==> config.mk <==
export PLATFORM = ihp-sg13g2
export DESIGN_NAME = pc_next_unit
export DESIGN_NICKNAME = d
export VERILOG_FILES = /design/src/rtl/pc_pkg.sv /design/src/rtl/pc_src_mux.sv /design/src/rtl/pc_next_unit.sv
export SDC_FILE = /design/constraint.sdc
export NUM_CORES = 1
export LEC_CHECK = 0
export BUFFER_PORTS_ARGS = -buffer_cell sg13g2_buf_4
export CAP_MARGIN = 20
export CORE_MARGIN = 20
export CORE_UTILIZATION = 50
export CTS_CLUSTER_DIAMETER = 40
export DETAILED_ROUTE_END_ITERATION = 8
export MAX_ROUTING_LAYER = Metal4
export PLACE_DENSITY = 0.9
export SYNTH_ARGS = -nofsm -noshare
export SYNTH_HDL_FRONTEND = slang
export SYNTH_HIERARCHICAL = 1
export SYNTH_SLANG_ARGS = --single-unit
==> constraint.sdc <==
create_clock -name clk -period 1.8 [get_ports clk]
set_clock_uncertainty 0.15 [all_clocks]
set_input_delay 0.18 -clock clk [delete_from_list [all_inputs] [get_ports clk]]
set_output_delay 0.18 -clock clk [all_outputs]
set_load 0.02 [all_outputs]
==> src/rtl/pc_pkg.sv <==
// pc_pkg: shared types and constants for the PC source unit.
//   pc_state_e  : exception-entry FSM state
//   SRC_*       : canonical source indices on the flattened source bus
//   pc_ctl_t    : write-control bundle sampled each cycle in RUN
//   pc_wr_en()  : combined unconditional / branch-conditional write enable
package pc_pkg;

  typedef enum logic [1:0] {
    RUN      = 2'd0,
    EXC_SAVE = 2'd1,
    EXC_JUMP = 2'd2
  } pc_state_e;

  localparam int SRC_REGA   = 0;
  localparam int SRC_ALU    = 1;
  localparam int SRC_JUMP   = 2;
  localparam int SRC_ALUOUT = 3;
  localparam int SRC_EPC    = 4;
  localparam int SRC_EXC    = 5;

  localparam int DEF_INSTR_BYTES = 4;

  typedef struct packed {
    logic pc_write;
    logic pc_write_cond;
    logic cond_met;
  } pc_ctl_t;

  // Both write flavours OR together into a single write.
  function automatic logic pc_wr_en(input pc_ctl_t c);
    return c.pc_write | (c.pc_write_cond & c.cond_met);
  endfunction

endpackage

==> src/rtl/pc_src_mux.sv <==
// pc_src_mux: combinational NUM_SRC:1 selector over a flattened source bus.
//   src_data : NUM_SRC*WIDTH, source i at [i*WIDTH +: WIDTH]
//   sel      : source select
//   dout     : selected source (zero when sel is out of range)
//   illegal  : sel >= NUM_SRC
module pc_src_mux #(
  parameter int WIDTH   = 32,
  parameter int NUM_SRC = 6,
  parameter int SEL_W   = 3
) (
  input  logic [NUM_SRC*WIDTH-1:0] src_data,
  input  logic [SEL_W-1:0]         sel,
  output logic [WIDTH-1:0]         dout,
  output logic                     illegal
);

  logic [NUM_SRC-1:0][WIDTH-1:0] src;

  for (genvar g = 0; g < NUM_SRC; g++) begin : g_src
    assign src[g] = src_data[g*WIDTH +: WIDTH];
  end

  // Compare-based select so select codes beyond NUM_SRC never index
  // past the array; they fall through to the illegal default.
  always_comb begin
    dout    = '0;
    illegal = 1'b1;
    for (int i = 0; i < NUM_SRC; i++) begin
      if (sel == SEL_W'(i)) begin
        dout    = src[i];
        illegal = 1'b0;
      end
    end
  end

endmodule

==> src/rtl/pc_next_unit.sv <==
// pc_next_unit: next-PC selection, PC register and exception entry.
//   clk, reset     : clock, synchronous active-high reset
//   src_data       : flattened PC source candidates
//   pc_source      : source select for normal writes
//   pc_write       : unconditional write
//   pc_write_cond  : branch write, qualified by cond_met
//   exc_req        : exception request pulse
//   pc_out/epc_out : current PC / saved exception PC
//   busy           : exception entry in progress
//   sel_err        : sticky illegal-select flag
//   pc_loaded      : pulse, PC was written at the previous edge
// Note: 2**SEL_W must cover NUM_SRC.
module pc_next_unit
  import pc_pkg::*;
#(
  parameter int                 WIDTH       = 32,
  parameter int                 NUM_SRC     = 6,
  parameter int                 SEL_W       = 3,
  parameter logic [WIDTH-1:0]   RESET_PC    = '0,
  parameter int                 EXC_SRC     = SRC_EXC,
  parameter int                 INSTR_BYTES = DEF_INSTR_BYTES
) (
  input  logic                     clk,
  input  logic                     reset,
  input  logic [NUM_SRC*WIDTH-1:0] src_data,
  input  logic [SEL_W-1:0]         pc_source,
  input  logic                     pc_write,
  input  logic                     pc_write_cond,
  input  logic                     cond_met,
  input  logic                     exc_req,
  output logic [WIDTH-1:0]         pc_out,
  output logic [WIDTH-1:0]         epc_out,
  output logic                     busy,
  output logic                     sel_err,
  output logic                     pc_loaded
);

  pc_state_e        state;
  pc_ctl_t          ctl;
  logic [WIDTH-1:0] sel_pc;
  logic             sel_bad;
  logic [WIDTH-1:0] exc_vec;
  logic             wr_en;

  assign ctl     = '{pc_write: pc_write, pc_write_cond: pc_write_cond, cond_met: cond_met};
  assign wr_en   = pc_wr_en(ctl);
  assign exc_vec = src_data[EXC_SRC*WIDTH +: WIDTH];

  pc_src_mux #(
    .WIDTH  (WIDTH),
    .NUM_SRC(NUM_SRC),
    .SEL_W  (SEL_W)
  ) u_mux (
    .src_data(src_data),
    .sel     (pc_source),
    .dout    (sel_pc),
    .illegal (sel_bad)
  );

  always_ff @(posedge clk) begin
    if (reset) begin
      state     <= RUN;
      pc_out    <= RESET_PC;
      epc_out   <= '0;
      busy      <= 1'b0;
      sel_err   <= 1'b0;
      pc_loaded <= 1'b0;
    end else begin
      pc_loaded <= 1'b0;
      case (state)
        RUN: begin
          // Exception outranks any write in the same cycle; the write is lost.
          if (exc_req) begin
            state <= EXC_SAVE;
            busy  <= 1'b1;
          end else if (wr_en) begin
            if (sel_bad) begin
              sel_err <= 1'b1;
            end else begin
              pc_out    <= sel_pc;
              pc_loaded <= 1'b1;
            end
          end
        end
        EXC_SAVE: begin
          // Wraps modulo 2**WIDTH.
          epc_out <= pc_out - WIDTH'(INSTR_BYTES);
          state   <= EXC_JUMP;
        end
        EXC_JUMP: begin
          // Vector is sampled here, not at the request edge.
          pc_out    <= exc_vec;
          pc_loaded <= 1'b1;
          busy      <= 1'b0;
          state     <= RUN;
        end
        default: begin
          state <= RUN;
          busy  <= 1'b0;
        end
      endcase
    end
  end

endmodule

==> flow_summary.rst, run 1 <==
.. list-table::
   :header-rows: 1

   * - Metric
     - Value
   * - Result of the run
     - finished, violations left
   * - Violations in the final reports
     - fanout limit
   * - Multi-input gate area
     - ~5500 sq um
   * - I/O pin count
     - roughly 270
   * - Average via count per standard cell
     - 5.759
   * - Final count of pins violating max slew
     - 0
   * - Power density relative to cell area
     - between 300 and 400 nW/um^2
   * - Number of antenna violations at the first check in global routing
     - 0
   * - Slew at the pin closest to its max-slew limit
     - 0.2593 ns
   * - Top flip-flop cell by instance count after synthesis
     - dfrbpq_1
   * - Total number of clock tree sinks
     - between 60 and 70
   * - Switching power share of the total
     - 0.2312
   * - Tapcells
     - 0
   * - Drt total wl
     - 31210 um
   * - Core area
     - 18230 sq um
   * - Maximum fanout along the worst path
     - 8
   * - Cell count after synthesis
     - 651
   * - RSZ-0062 raised after global routing
     - no
   * - Post-CTS setup buffers
     - 0
   * - Most common cell after layout, fill and taps aside
     - buf_4
   * - Net switching power of the design
     - 1074 uW
   * - Count of nets after finishing
     - 1257
   * - Hold/Removal Path Class
     - in2reg
   * - Final ANT Viol Nets
     - 0
   * - Vias in the first global route
     - roughly 6400
   * - Maximum clock insertion buffer count
     - 2
   * - Syn_area_per_cell
     - ~15 sq um
   * - TritonCTS clock tree
     - built
   * - Final setup violation count
     - 0
   * - Sequential element share of the synthesized area
     - 0.3542
   * - Number of endpoints with negative hold slack in the final report
     - 0
   * - GRT Residual Overflow
     - 0
   * - Quantity of I/O buffers inserted on ports
     - 267
   * - Final routed DRC violation total
     - 0
   * - Initial Util
     - 0.5236
   * - Comb power frac
     - 0.258
   * - Global-route wire length before repair
     - 45960 um
   * - Clock share of power
     - 0.242
   * - Fraction of final layout cells with drive strength greater than 1
     - 0.2854
   * - Y dimension of the die
     - between 150 and 200 um
   * - Number of buffers created by CTS
     - 17
   * - Count of different cell masters after synthesis
     - 34
   * - Number of vias in the routed layout
     - 6133
   * - Final critical delay including setup and external delays
     - 1.583 ns
   * - Overall global routing resource usage
     - 0.1846
   * - P_int
     - 3571 uW
   * - # resized after CTS
     - 0
   * - Type of the worst setup path
     - reg2reg
   * - Leakage
     - 0.3496 uW
   * - Weighted congestion at the end of routability-driven global placement
     - 0.8371
   * - Die outline area
     - around 32000 sq um
   * - Pre-CTS WS
     - 0.2386 ns
   * - Maximum number of pins on one net before global-route repair
     - 17
   * - Number of max-cap violations
     - 0
   * - Power Total
     - 4645 uW
   * - YS warnings
     - 4
   * - Number of flip-flops and latches in the synthesized netlist
     - 69
   * - Post-Route Setup TNS
     - 0 ns
   * - Detailed Route Iter0 Violations
     - 325
   * - CTS H-tree depth
     - 4
   * - Clock insertion delay at the later pin of the skew report
     - 0.34 ns
   * - Die X
     - 178.2 um
   * - Tcrit/Tclk final
     - 0.8792
   * - Routed wire length per instance
     - approximately 30 um
   * - Required time worst endpoint
     - between 1.5 and 2 ns
   * - Fillers
     - 756
   * - Clk Tree Root Cell
     - buf_4
   * - Sequential Power Share
     - 0.500
   * - Number of cell rows
     - 35
   * - Clock slew seen by the registers of the worst setup and hold paths
     - 0.03 ns
   * - Most frequent cells in the layout
     - buf_4 (268), nor2_1 (79), mux2_1 (75)
   * - Detailed Place HPWL
     - 26080 um
   * - Total inserted antenna cells
     - 0
   * - Cell area after synthesis
     - 9544 sq um
   * - Pins over their fanout limit
     - 1
   * - Area overhead of the layout relative to synthesis
     - 54.52%
   * - Hold-fix buffers at CTS
     - 18
   * - Relative slew slack
     - 0.8966
   * - Iteration count of the initial detailed-routing pass
     - 4
   * - Worst EP arrival
     - between 1.5 and 2 ns
   * - Worst vdd rail ir drop
     - 0.006500 V
   * - Maximum operating frequency
     - 631.9 MHz
   * - Worst setup margin
     - 0.2175 ns
   * - Kind of start point of the critical path
     - flop
   * - CP Capture Type
     - flop
   * - Area taken by flip-flops and latches
     - 3380 sq um
[worst max-delay path: stages (launching register included)]
cell      delay (ns)
dfrbpq_1        0.23
nor4_1          0.25
nand3_1         0.21
buf_1           0.18
nor4_1          0.21
xnor2_1         0.14
a21oi_1         0.08
[metrics by stage]
| step | util | cell area (sq um) | hold slack, ns | std cells |
|---|---|---|---|---|
| 4_1_cts | 0.8083 | 14730 | 0.0003271 | 1064 |
| 3_5_place_dp | 0.7673 | 13990 | 0.1315 | 1018 |
| 6_report | 0.8092 | 14750 | 0.008686 | 1065 |
| 2_1_floorplan | - | 10040 | 0.1188 | 719 |
| 5_1_grt | 0.8092 | 14750 | 0.0002820 | 1065 |
| 3_3_place_gp | 0.7673 | 13990 | 0.1318 | 1018 |
[final timing paths]
path                            slack (ns)                    start  cells past startpoint                        to
worst max-delay path                  0.22  pc_out[12]$_SDFFE_PP0P_                      6  epc_out[31]$_SDFFE_PP0P_
worst min-delay path                 0.009            src_data[191]                      4   pc_out[31]$_SDFFE_PP0P_
worst max register to register        0.22  pc_out[12]$_SDFFE_PP0P_                      6  epc_out[31]$_SDFFE_PP0P_
worst min register to register        0.14     sel_err$_SDFFE_PP0P_                      2      sel_err$_SDFFE_PP0P_
[layout make-up]
class,count,area share
clock buffers,17,0.02657
clock inverters,11,0.004060
inverters,8,0.002953
multi-input cells,521,0.3748
flip-flops and latches,69,0.2292
tie cells,69,0.03396
repair buffers,370,0.3285
[synthesized netlist by cell type (2+ instances only)]
| cell type | number | share of area |
|---|---|---|
| buf_1 | 29 | 0.022 |
| dfrbpq_1 | 69 | 0.35 |
| inv_1 | 8 | 0.0046 |
| nor2_2 | 2 | 0.0023 |
| and2_1 | 5 | 0.0048 |
| nor3_1 | 42 | 0.040 |
| buf_4 | 8 | 0.012 |
| and3_1 | 2 | 0.0027 |
| buf_8 | 6 | 0.015 |
| nor2_1 | 79 | 0.060 |
| xor2_1 | 5 | 0.0076 |
| o21ai_1 | 64 | 0.061 |
| or2_1 | 3 | 0.0029 |
| nand2_1 | 27 | 0.021 |
| nor4_1 | 9 | 0.010 |
| nor2b_1 | 10 | 0.0095 |
| nor4_2 | 3 | 0.0068 |
| xnor2_1 | 16 | 0.024 |
| nor2b_2 | 2 | 0.0027 |
| a21oi_1 | 66 | 0.063 |
| a22oi_1 | 31 | 0.035 |
| buf_2 | 8 | 0.0076 |
| mux2_1 | 75 | 0.14 |
| nand2b_1 | 44 | 0.042 |
| nand3_1 | 24 | 0.023 |
| a221oi_1 | 3 | 0.0046 |
| nand4_1 | 4 | 0.0046 |
[sequential cells by signal, summed over array words and instances, names as in the netlist]
| name | flops |
|---|---|
| busy | 1 |
| sel_err | 1 |
| pc_out | 32 |
| state | 2 |
| epc_out | 32 |
| pc_loaded | 1 |
[power by group through the flow]
stage	clock, uW	sequential [uW]	combinational [uW]
2_1_floorplan	0	2380	563
3_5_place_dp	0	2340	1150
3_3_place_gp	0	2340	1130
5_1_grt	1200	2340	1290
4_1_cts	1130	2330	1180
6_report	1120	2320	1200
[layer usage]
metal	GRT usage	wire, um	vias to the layer above
Metal1	-	-	3124
Metal2	0.3100	14480	2795
Metal3	0.2268	15210	214
Metal4	0.004464	1525	0
Metal5	-	0	-
[logic make-up (layout without fill, tap and decap cells)]
kind of cell,Yosys count,in the layout,synth area share
AOI/OAI and AO/OA,165,165,0.1647
xor gates and xnor gates,21,21,0.03194
buffers and inverters,60,406,0.06598
DFF,69,69,0.3542
muxes,76,76,0.1466
other,1,69,0.0007605
and+or+nand+nor,259,259,0.2358
No activity file was read; power rests on OpenSTA's default activity.
==> inputs of run 2 (changes only) <==
CORE_UTILIZATION = 45   (was 50)
PLACE_DENSITY = 0.86   (was 0.9)
clock period = 1.4 ns   (was 1.8 ns; I/O delays follow)
==> run 2 against run 1 <==
Effect of this change: first-iteration DRC count grew 15%; the flow finishes with violations (fanout limit, setup timing); critical path type unchanged; combinational power grew 46%; total power grew 54%; cell area grew 6.8%; global-route usage shrank 1.2 points; critical path depth grew 2; non-clock buffer count grew 55.
==> flow_summary.rst, run 2 (synthesized netlist as in run 1, its figures left out) <==
.. list-table::
   :header-rows: 1

   * - Metric
     - Value
   * - Maximum number of pins on one net before global-route repair
     - 17 (unchanged)
   * - Area overhead of the layout relative to synthesis
     - 65.04%
   * - Maximum fanout along the worst path
     - 5 (-3)
   * - Number of endpoints with negative hold slack in the final report
     - 0 (unchanged)
   * - Overall global routing resource usage
     - 0.1725 (-0.01215)
   * - Number of buffers created by CTS
     - 17 (unchanged)
   * - Clock share of power
     - 0.344 (+0.102)
   * - Tcrit/Tclk final
     - 1.004 (+0.1250)
   * - Total number of clock tree sinks
     - 69 (unchanged)
   * - Type of the worst setup path
     - reg2reg
   * - Maximum clock insertion buffer count
     - 2 (unchanged)
   * - P_int
     - 5571 uW (+56%)
   * - Cell repeated most along the worst path
     - buf_1
   * - Violations in the final reports
     - fanout limit, setup timing
   * - I/O pin count
     - 268 (unchanged)
   * - Power density relative to cell area
     - 454.5 nW/um^2 (+44%)
   * - Average via count per standard cell
     - 5.570 (-3.3%)
   * - Worst EP arrival
     - 1.42 ns (-0.23 ns)
   * - Pins over their fanout limit
     - 1 (unchanged)
   * - Die X
     - 185.6 um (+4.2%)
   * - Multi-input gate area
     - 5608 sq um (+1.5%)
   * - Clock slew seen by the registers of the worst setup and hold paths
     - 0.03 ns (about the same)
   * - Iteration count of the initial detailed-routing pass
     - 4 (unchanged)
   * - Clk Tree Root Cell
     - buf_8
   * - Detailed Route Iter0 Violations
     - 373 (+15%)
   * - Final count of pins violating max slew
     - 0 (unchanged)
   * - CP Capture Type
     - flop
   * - Leakage
     - 0.4433 uW (+27%)
   * - Buffering stage count on the worst path with inverters included
     - 3 (+2)
   * - Total inserted antenna cells
     - 0 (unchanged)
   * - Result of the run
     - finished, violations left
   * - Kind of start point of the critical path
     - flop
   * - CTS H-tree depth
     - 4 (unchanged)
   * - Quantity of I/O buffers inserted on ports
     - 267 (unchanged)
   * - Most common cell after layout, fill and taps aside
     - buf_4
   * - Fraction of final layout cells with drive strength greater than 1
     - 0.3060 (+0.02060)
   * - Die outline area
     - 34460 sq um (+8.6%)
   * - Slew at the pin closest to its max-slew limit
     - 0.2055 ns (-0.05374 ns)
   * - Worst vdd rail ir drop
     - 0.01181 V (+82%)
   * - Number of cell rows
     - 37 (+5.7%)
   * - Final routed DRC violation total
     - 0 (unchanged)
   * - Comb power frac
     - 0.244 (-0.014)
   * - Global-route wire length before repair
     - 47330 um (+3.0%)
   * - Largest regs
     - epc_out x32, pc_out x32, state x2
   * - CP delay by family, top
     - simple AND/OR/NAND/NOR gates
   * - Sequential Power Share
     - 0.412 (-0.088)
   * - Most frequent cells in the layout
     - buf_4 (273), buf_1 (110), nor2_1 (78)
   * - Routed wire length per instance
     - 28.89 um (-1.4%)
   * - Final ANT Viol Nets
     - 0 (unchanged)
   * - Drt total wl
     - 32470 um (+4.0%)
   * - Core area
     - 20340 sq um (+12%)
   * - Count of nets after finishing
     - 1312 (+4.4%)
   * - Number of antenna violations at the first check in global routing
     - 0 (unchanged)
   * - Y dimension of the die
     - 185.6 um (+4.2%)
   * - Post-Route Setup TNS
     - -0.005850 ns (-0.005850 ns)
   * - Tapcells
     - 0 (unchanged)
   * - Relative slew slack
     - 0.9180 (+0.02143)
   * - Final core utilization
     - 0.7743 (-0.03483)
   * - Required time worst endpoint
     - 1.42 ns (-0.45 ns)
   * - Weighted congestion at the end of routability-driven global placement
     - 0.8190 (-2.2%)
   * - Maximum operating frequency
     - 711.3 MHz (+13%)
   * - Clock insertion delay at the later pin of the skew report
     - 0.30 ns (-0.04 ns)
   * - Critical path's largest stage delay
     - 0.19 ns (-0.06 ns)
   * - Number of max-cap violations
     - 0 (unchanged)
   * - Number of vias in the routed layout
     - 6261 (+2.1%)
   * - Detailed Place HPWL
     - 26440 um (+1.4%)
   * - Cell with the biggest individual delay on the critical path
     - dfrbpq_2
   * - Worst setup margin
     - -0.005850 ns (-0.2233 ns)
   * - Critical-path cell list
     - nor4_2 -> buf_2 -> nand2_2 -> buf_1 -> buf_1 -> nor3_1 -> xnor2_1 -> a21oi_1
   * - RSZ-0062 raised after global routing
     - yes
   * - TritonCTS clock tree
     - built
   * - Switching power share of the total
     - 0.2217 (-0.009578)
   * - Initial Util
     - 0.4692 (-0.05446)
   * - Vias in the first global route
     - 6508 (+1.5%)
   * - Net switching power of the design
     - 1587 uW (+48%)
   * - Fillers
     - 859 (+14%)
   * - Area taken by flip-flops and latches
     - 3393 sq um (+0.38%)
   * - Hold/Removal Path Class
     - in2reg
   * - GRT Residual Overflow
     - 0 (unchanged)
   * - Final setup violation count
     - 1 (+1)
   * - Final critical delay including setup and external delays
     - 1.406 ns (-0.1767 ns)
-- run 2: worst paths after layout --
kind	startpoint	end	slack, ns	cells past startpoint
min	src_data[179]	pc_out[19]$_SDFFE_PP0P_	0.009	4
max reg2reg	pc_out[2]$_SDFFE_PP0P_	epc_out[20]$_SDFFE_PP0P_	-0.006	8
max	pc_out[2]$_SDFFE_PP0P_	epc_out[20]$_SDFFE_PP0P_	-0.006	8
min reg2reg	busy$_SDFFE_PP0P_	busy$_SDFFE_PP0P_	0.14	2
-- run 2: final cells by class --
| cell class | instances | area share |
|---|---|---|
| clock buffer | 21 | 0.04942 |
| clock inverter | 11 | 0.003801 |
| inverter | 8 | 0.002765 |
| multi-input combinational | 521 | 0.3561 |
| sequential | 69 | 0.2154 |
| tie | 69 | 0.03179 |
| timing repair buffer | 425 | 0.3407 |
-- run 2: metal layers --
layer	track usage	wire (um)
Metal2	0.2965	15990
Metal3	0.2093	15510
Metal4	0.001051	964
Metal5	-	0
-- run 2: stage by stage --
stage                     area, sq um  setup slack [ns]  std cells  hold WS, ns  power (uW)
after floorplan                 10060          -0.01722        719      0.07880        3790
after global placement          14470          -0.01582       1065       0.1332        4558
after detailed placement        14470          -0.03041       1065       0.1344        4591
after CTS                       15600           0.01016       1115     0.001620        7099
after global routing            15750          -0.05032       1124      0.01076        7411
final                           15750         -0.005850       1124     0.008585        7158
-- run 2: power groups by stage --
stage	clock [uW]	combinational (uW)	sequential, uW
2_1_floorplan	0	727	3060
3_3_place_gp	0	1600	2960
3_5_place_dp	0	1620	2970
4_1_cts	2480	1670	2950
6_report	2460	1750	2950
5_1_grt	2580	1870	2960
-- run 2: repair_timing --
item,CTS,global route
setup buffers,0,9
hold buffers,18,0
hold endpoints to repair,22,0
endpoints found under the setup margin,0,31
resized for setup,0,16
-- run 2: worst reg2reg max path, stage delays in order (launching register included) --
cell and delay (ns):
dfrbpq_2 0.19, nor4_2 0.16, buf_2 0.14, nand2_2 0.09
buf_1 0.11, buf_1 0.08, nor3_1 0.15, xnor2_1 0.13
a21oi_1 0.08
==> inputs of run 3 (changes only) <==
BUFFER_PORTS_ARGS = default   (was -buffer_cell sg13g2_buf_4)
CORE_UTILIZATION = 58   (was 45)
DONT_BUFFER_PORTS = 1   (was default)
PLACE_DENSITY = 0.85   (was 0.86)
TNS_END_PERCENT = 5   (was default)
==> run 3 against run 2 <==
Effect of this change: the run still ends with fanout limit, setup timing unresolved; non-clock buffer count decreased by 276; highest routed layer unchanged; die area decreased by 18%; via count decreased by 9.6%; final cell count down 25%; total power down 21%; global-route usage up 1.1 points; critical endpoint is now epc_out[30]$_SDFFE_PP0P_.
==> flow_summary.rst, run 3 (synthesized netlist as in run 1, its figures left out) <==
.. list-table::
   :header-rows: 1

   * - Metric
     - Value
   * - Number of antenna violations at the first check in global routing
     - 0 (unchanged)
   * - Drt total wl
     - 28850 um (-11%)
   * - Tcrit/Tclk final
     - 1.020 (+0.01544)
   * - Detailed Place HPWL
     - 22240 um (-16%)
   * - Quantity of I/O buffers inserted on ports
     - 0 (-100%)
   * - R2r startpoint
     - pc_out[6]$_SDFFE_PP0P_
   * - Result of the run
     - finished, violations left
   * - Clk Tree Root Cell
     - buf_4
   * - Largest regs
     - epc_out x32, pc_out x32, state x2
   * - I/O pin count
     - 268 (unchanged)
   * - Worst Hold Margin
     - 0.007080 ns (-0.001505 ns)
   * - Power density relative to cell area
     - 482.6 nW/um^2 (+6.2%)
   * - Total inserted antenna cells
     - 0 (unchanged)
   * - CP Capture Type
     - flop
   * - TritonCTS clock tree
     - built
   * - Total number of clock tree sinks
     - 69 (unchanged)
   * - Die outline area
     - 28320 sq um (-18%)
   * - Kind of start point of the critical path
     - flop
   * - Worst vdd rail ir drop
     - 0.005762 V (-51%)
   * - Fraction of final layout cells with drive strength greater than 1
     - 0.07346 (-0.2326)
   * - Area taken by flip-flops and latches
     - 3386 sq um (-0.21%)
   * - Slew at the pin closest to its max-slew limit
     - 0.2389 ns (+0.03333 ns)
   * - Required time worst endpoint
     - 1.47 ns (+0.05 ns)
   * - Number of vias in the routed layout
     - 5657 (-9.6%)
   * - Final ANT Viol Nets
     - 0 (unchanged)
   * - RSZ-0062 raised after global routing
     - yes
   * - Final routed DRC violation total
     - 0 (unchanged)
   * - Area overhead of the layout relative to synthesis
     - 22.11%
   * - Maximum clock insertion buffer count
     - 2 (unchanged)
   * - Worst setup margin
     - -0.02747 ns (-0.02162 ns)
   * - Clock insertion delay at the later pin of the skew report
     - 0.34 ns (+0.04 ns)
   * - CTS H-tree depth
     - 4 (unchanged)
   * - Overall global routing resource usage
     - 0.1839 (+0.01141)
   * - Pins over their fanout limit
     - 1 (unchanged)
   * - Core area
     - 15930 sq um (-22%)
   * - Routed wire length per instance
     - 34.18 um (+18%)
   * - Maximum operating frequency
     - 700.5 MHz (-1.5%)
   * - Worst R2R Setup Slack
     - -0.03 ns (-0.02 ns)
   * - Number of endpoints with negative hold slack in the final report
     - 0 (unchanged)
   * - Number of buffers created by CTS
     - 17 (unchanged)
   * - Detailed Route Iter0 Violations
     - 512 (+37%)
   * - Count of nets after finishing
     - 1036 (-21%)
   * - Final core utilization
     - 0.7317 (-0.04261)
   * - Die X
     - 168.3 um (-9.3%)
   * - Initial Util
     - 0.5992 (+0.1300)
   * - Global-route wire length before repair
     - 41080 um (-13%)
   * - Clock slew seen by the registers of the worst setup and hold paths
     - 0.03 ns (about the same)
   * - Worst EP arrival
     - 1.49 ns (+0.07 ns)
   * - GRT Residual Overflow
     - 0 (unchanged)
   * - Type of the worst setup path
     - reg2reg
   * - Number of max-cap violations
     - 0 (unchanged)
   * - Leakage
     - 0.3571 uW (-19%)
   * - Multi-input gate area
     - 5590 sq um (-0.32%)
   * - Average via count per standard cell
     - 6.703 (+20%)
   * - Vias in the first global route
     - 5427 (-17%)
   * - Launching element of the worst setup path
     - pc_out[6]$_SDFFE_PP0P_
   * - Most frequent cells in the layout
     - nor2_1 (79), buf_1 (79), mux2_1 (75)
   * - Maximum fanout along the worst path
     - 5 (unchanged)
   * - Final count of pins violating max slew
     - 0 (unchanged)
   * - Y dimension of the die
     - 168.3 um (-9.3%)
   * - Maximum number of pins on one net before global-route repair
     - 81 (+64)
   * - Number of cell rows
     - 33 (-11%)
   * - Violations in the final reports
     - fanout limit, setup timing
   * - Iteration count of the initial detailed-routing pass
     - 5 (+1)
   * - Tapcells
     - 0 (unchanged)
   * - Startpoint of the tightest hold check path
     - pc_source[2]
   * - Final setup violation count
     - 1 (unchanged)
   * - Relative slew slack
     - 0.9047 (-0.01329)
   * - Hold/Removal Path Class
     - in2reg
   * - Fillers
     - 669 (-22%)
   * - Weighted congestion at the end of routability-driven global placement
     - 1.002 (+22%)
   * - Final critical delay including setup and external delays
     - 1.427 ns (+0.02162 ns)
## run 3: repair_timing
item / in CTS / in global routing
endpoints found under the hold margin: 50 / 0
endpoints found under the setup margin: 4 / 29
setup buffers: 0 / 11
resized for setup: 3 / 14
cloned: 0 / 0
hold buffers: 45 / 0
pin swaps: 0 / 5
## run 3: worst paths after layout
check | end | cells past startpoint
setup / recovery | epc_out[30]$_SDFFE_PP0P_ | 6
setup reg to reg | epc_out[30]$_SDFFE_PP0P_ | 6
hold / removal | pc_out[30]$_SDFFE_PP0P_ | 4
hold reg to reg | epc_out[1]$_SDFFE_PP0P_ | 2
## run 3: final cells by class
type | count | area share
inverters | 8 | 0.003737
repair buffers | 149 | 0.1443
multi-input cells | 521 | 0.4797
clock inverters | 11 | 0.005138
tie cells | 69 | 0.04297
clock buffers | 17 | 0.03363
flip-flops and latches | 69 | 0.2905
## run 3: per-layer routing
layer   wire length [um]  vias to the layer above  global-route usage
Metal5                 0                        -                   -
Metal4              2460                        0             0.01112
Metal3             12850                      380              0.2024
Metal2             13540                     2608              0.3324
Metal1                 -                     2669                   -
## run 3: stage by stage
step	area (sq um)	power (uW)	instances	setup TNS, ns	setup WS [ns]
finish	11650	5624	844	-0.02747	-0.02747
CTS	11450	5565	827	0	0.001261
detailed placement	10250	4028	754	-0.007146	-0.006103
global route	11650	5829	844	-0.2997	-0.06110
floorplan	10040	3781	719	-0.2681	-0.05979
global placement	10250	3989	753	0	0.05319
## run 3: where the power goes
part,internal [uW],switching (uW),total (uW)
registers,2870,132,3000
logic,561,613,1170
clock network,885,563,1450
total,4320,1310,5620
## run 3: critical path, cell delays in order (launching register included)
cell      delay [ns]
dfrbpq_1        0.23
nor4_1          0.21
nand4_1         0.18
buf_4           0.13
nor4_1          0.15
xnor2_1         0.15
a21oi_1         0.09
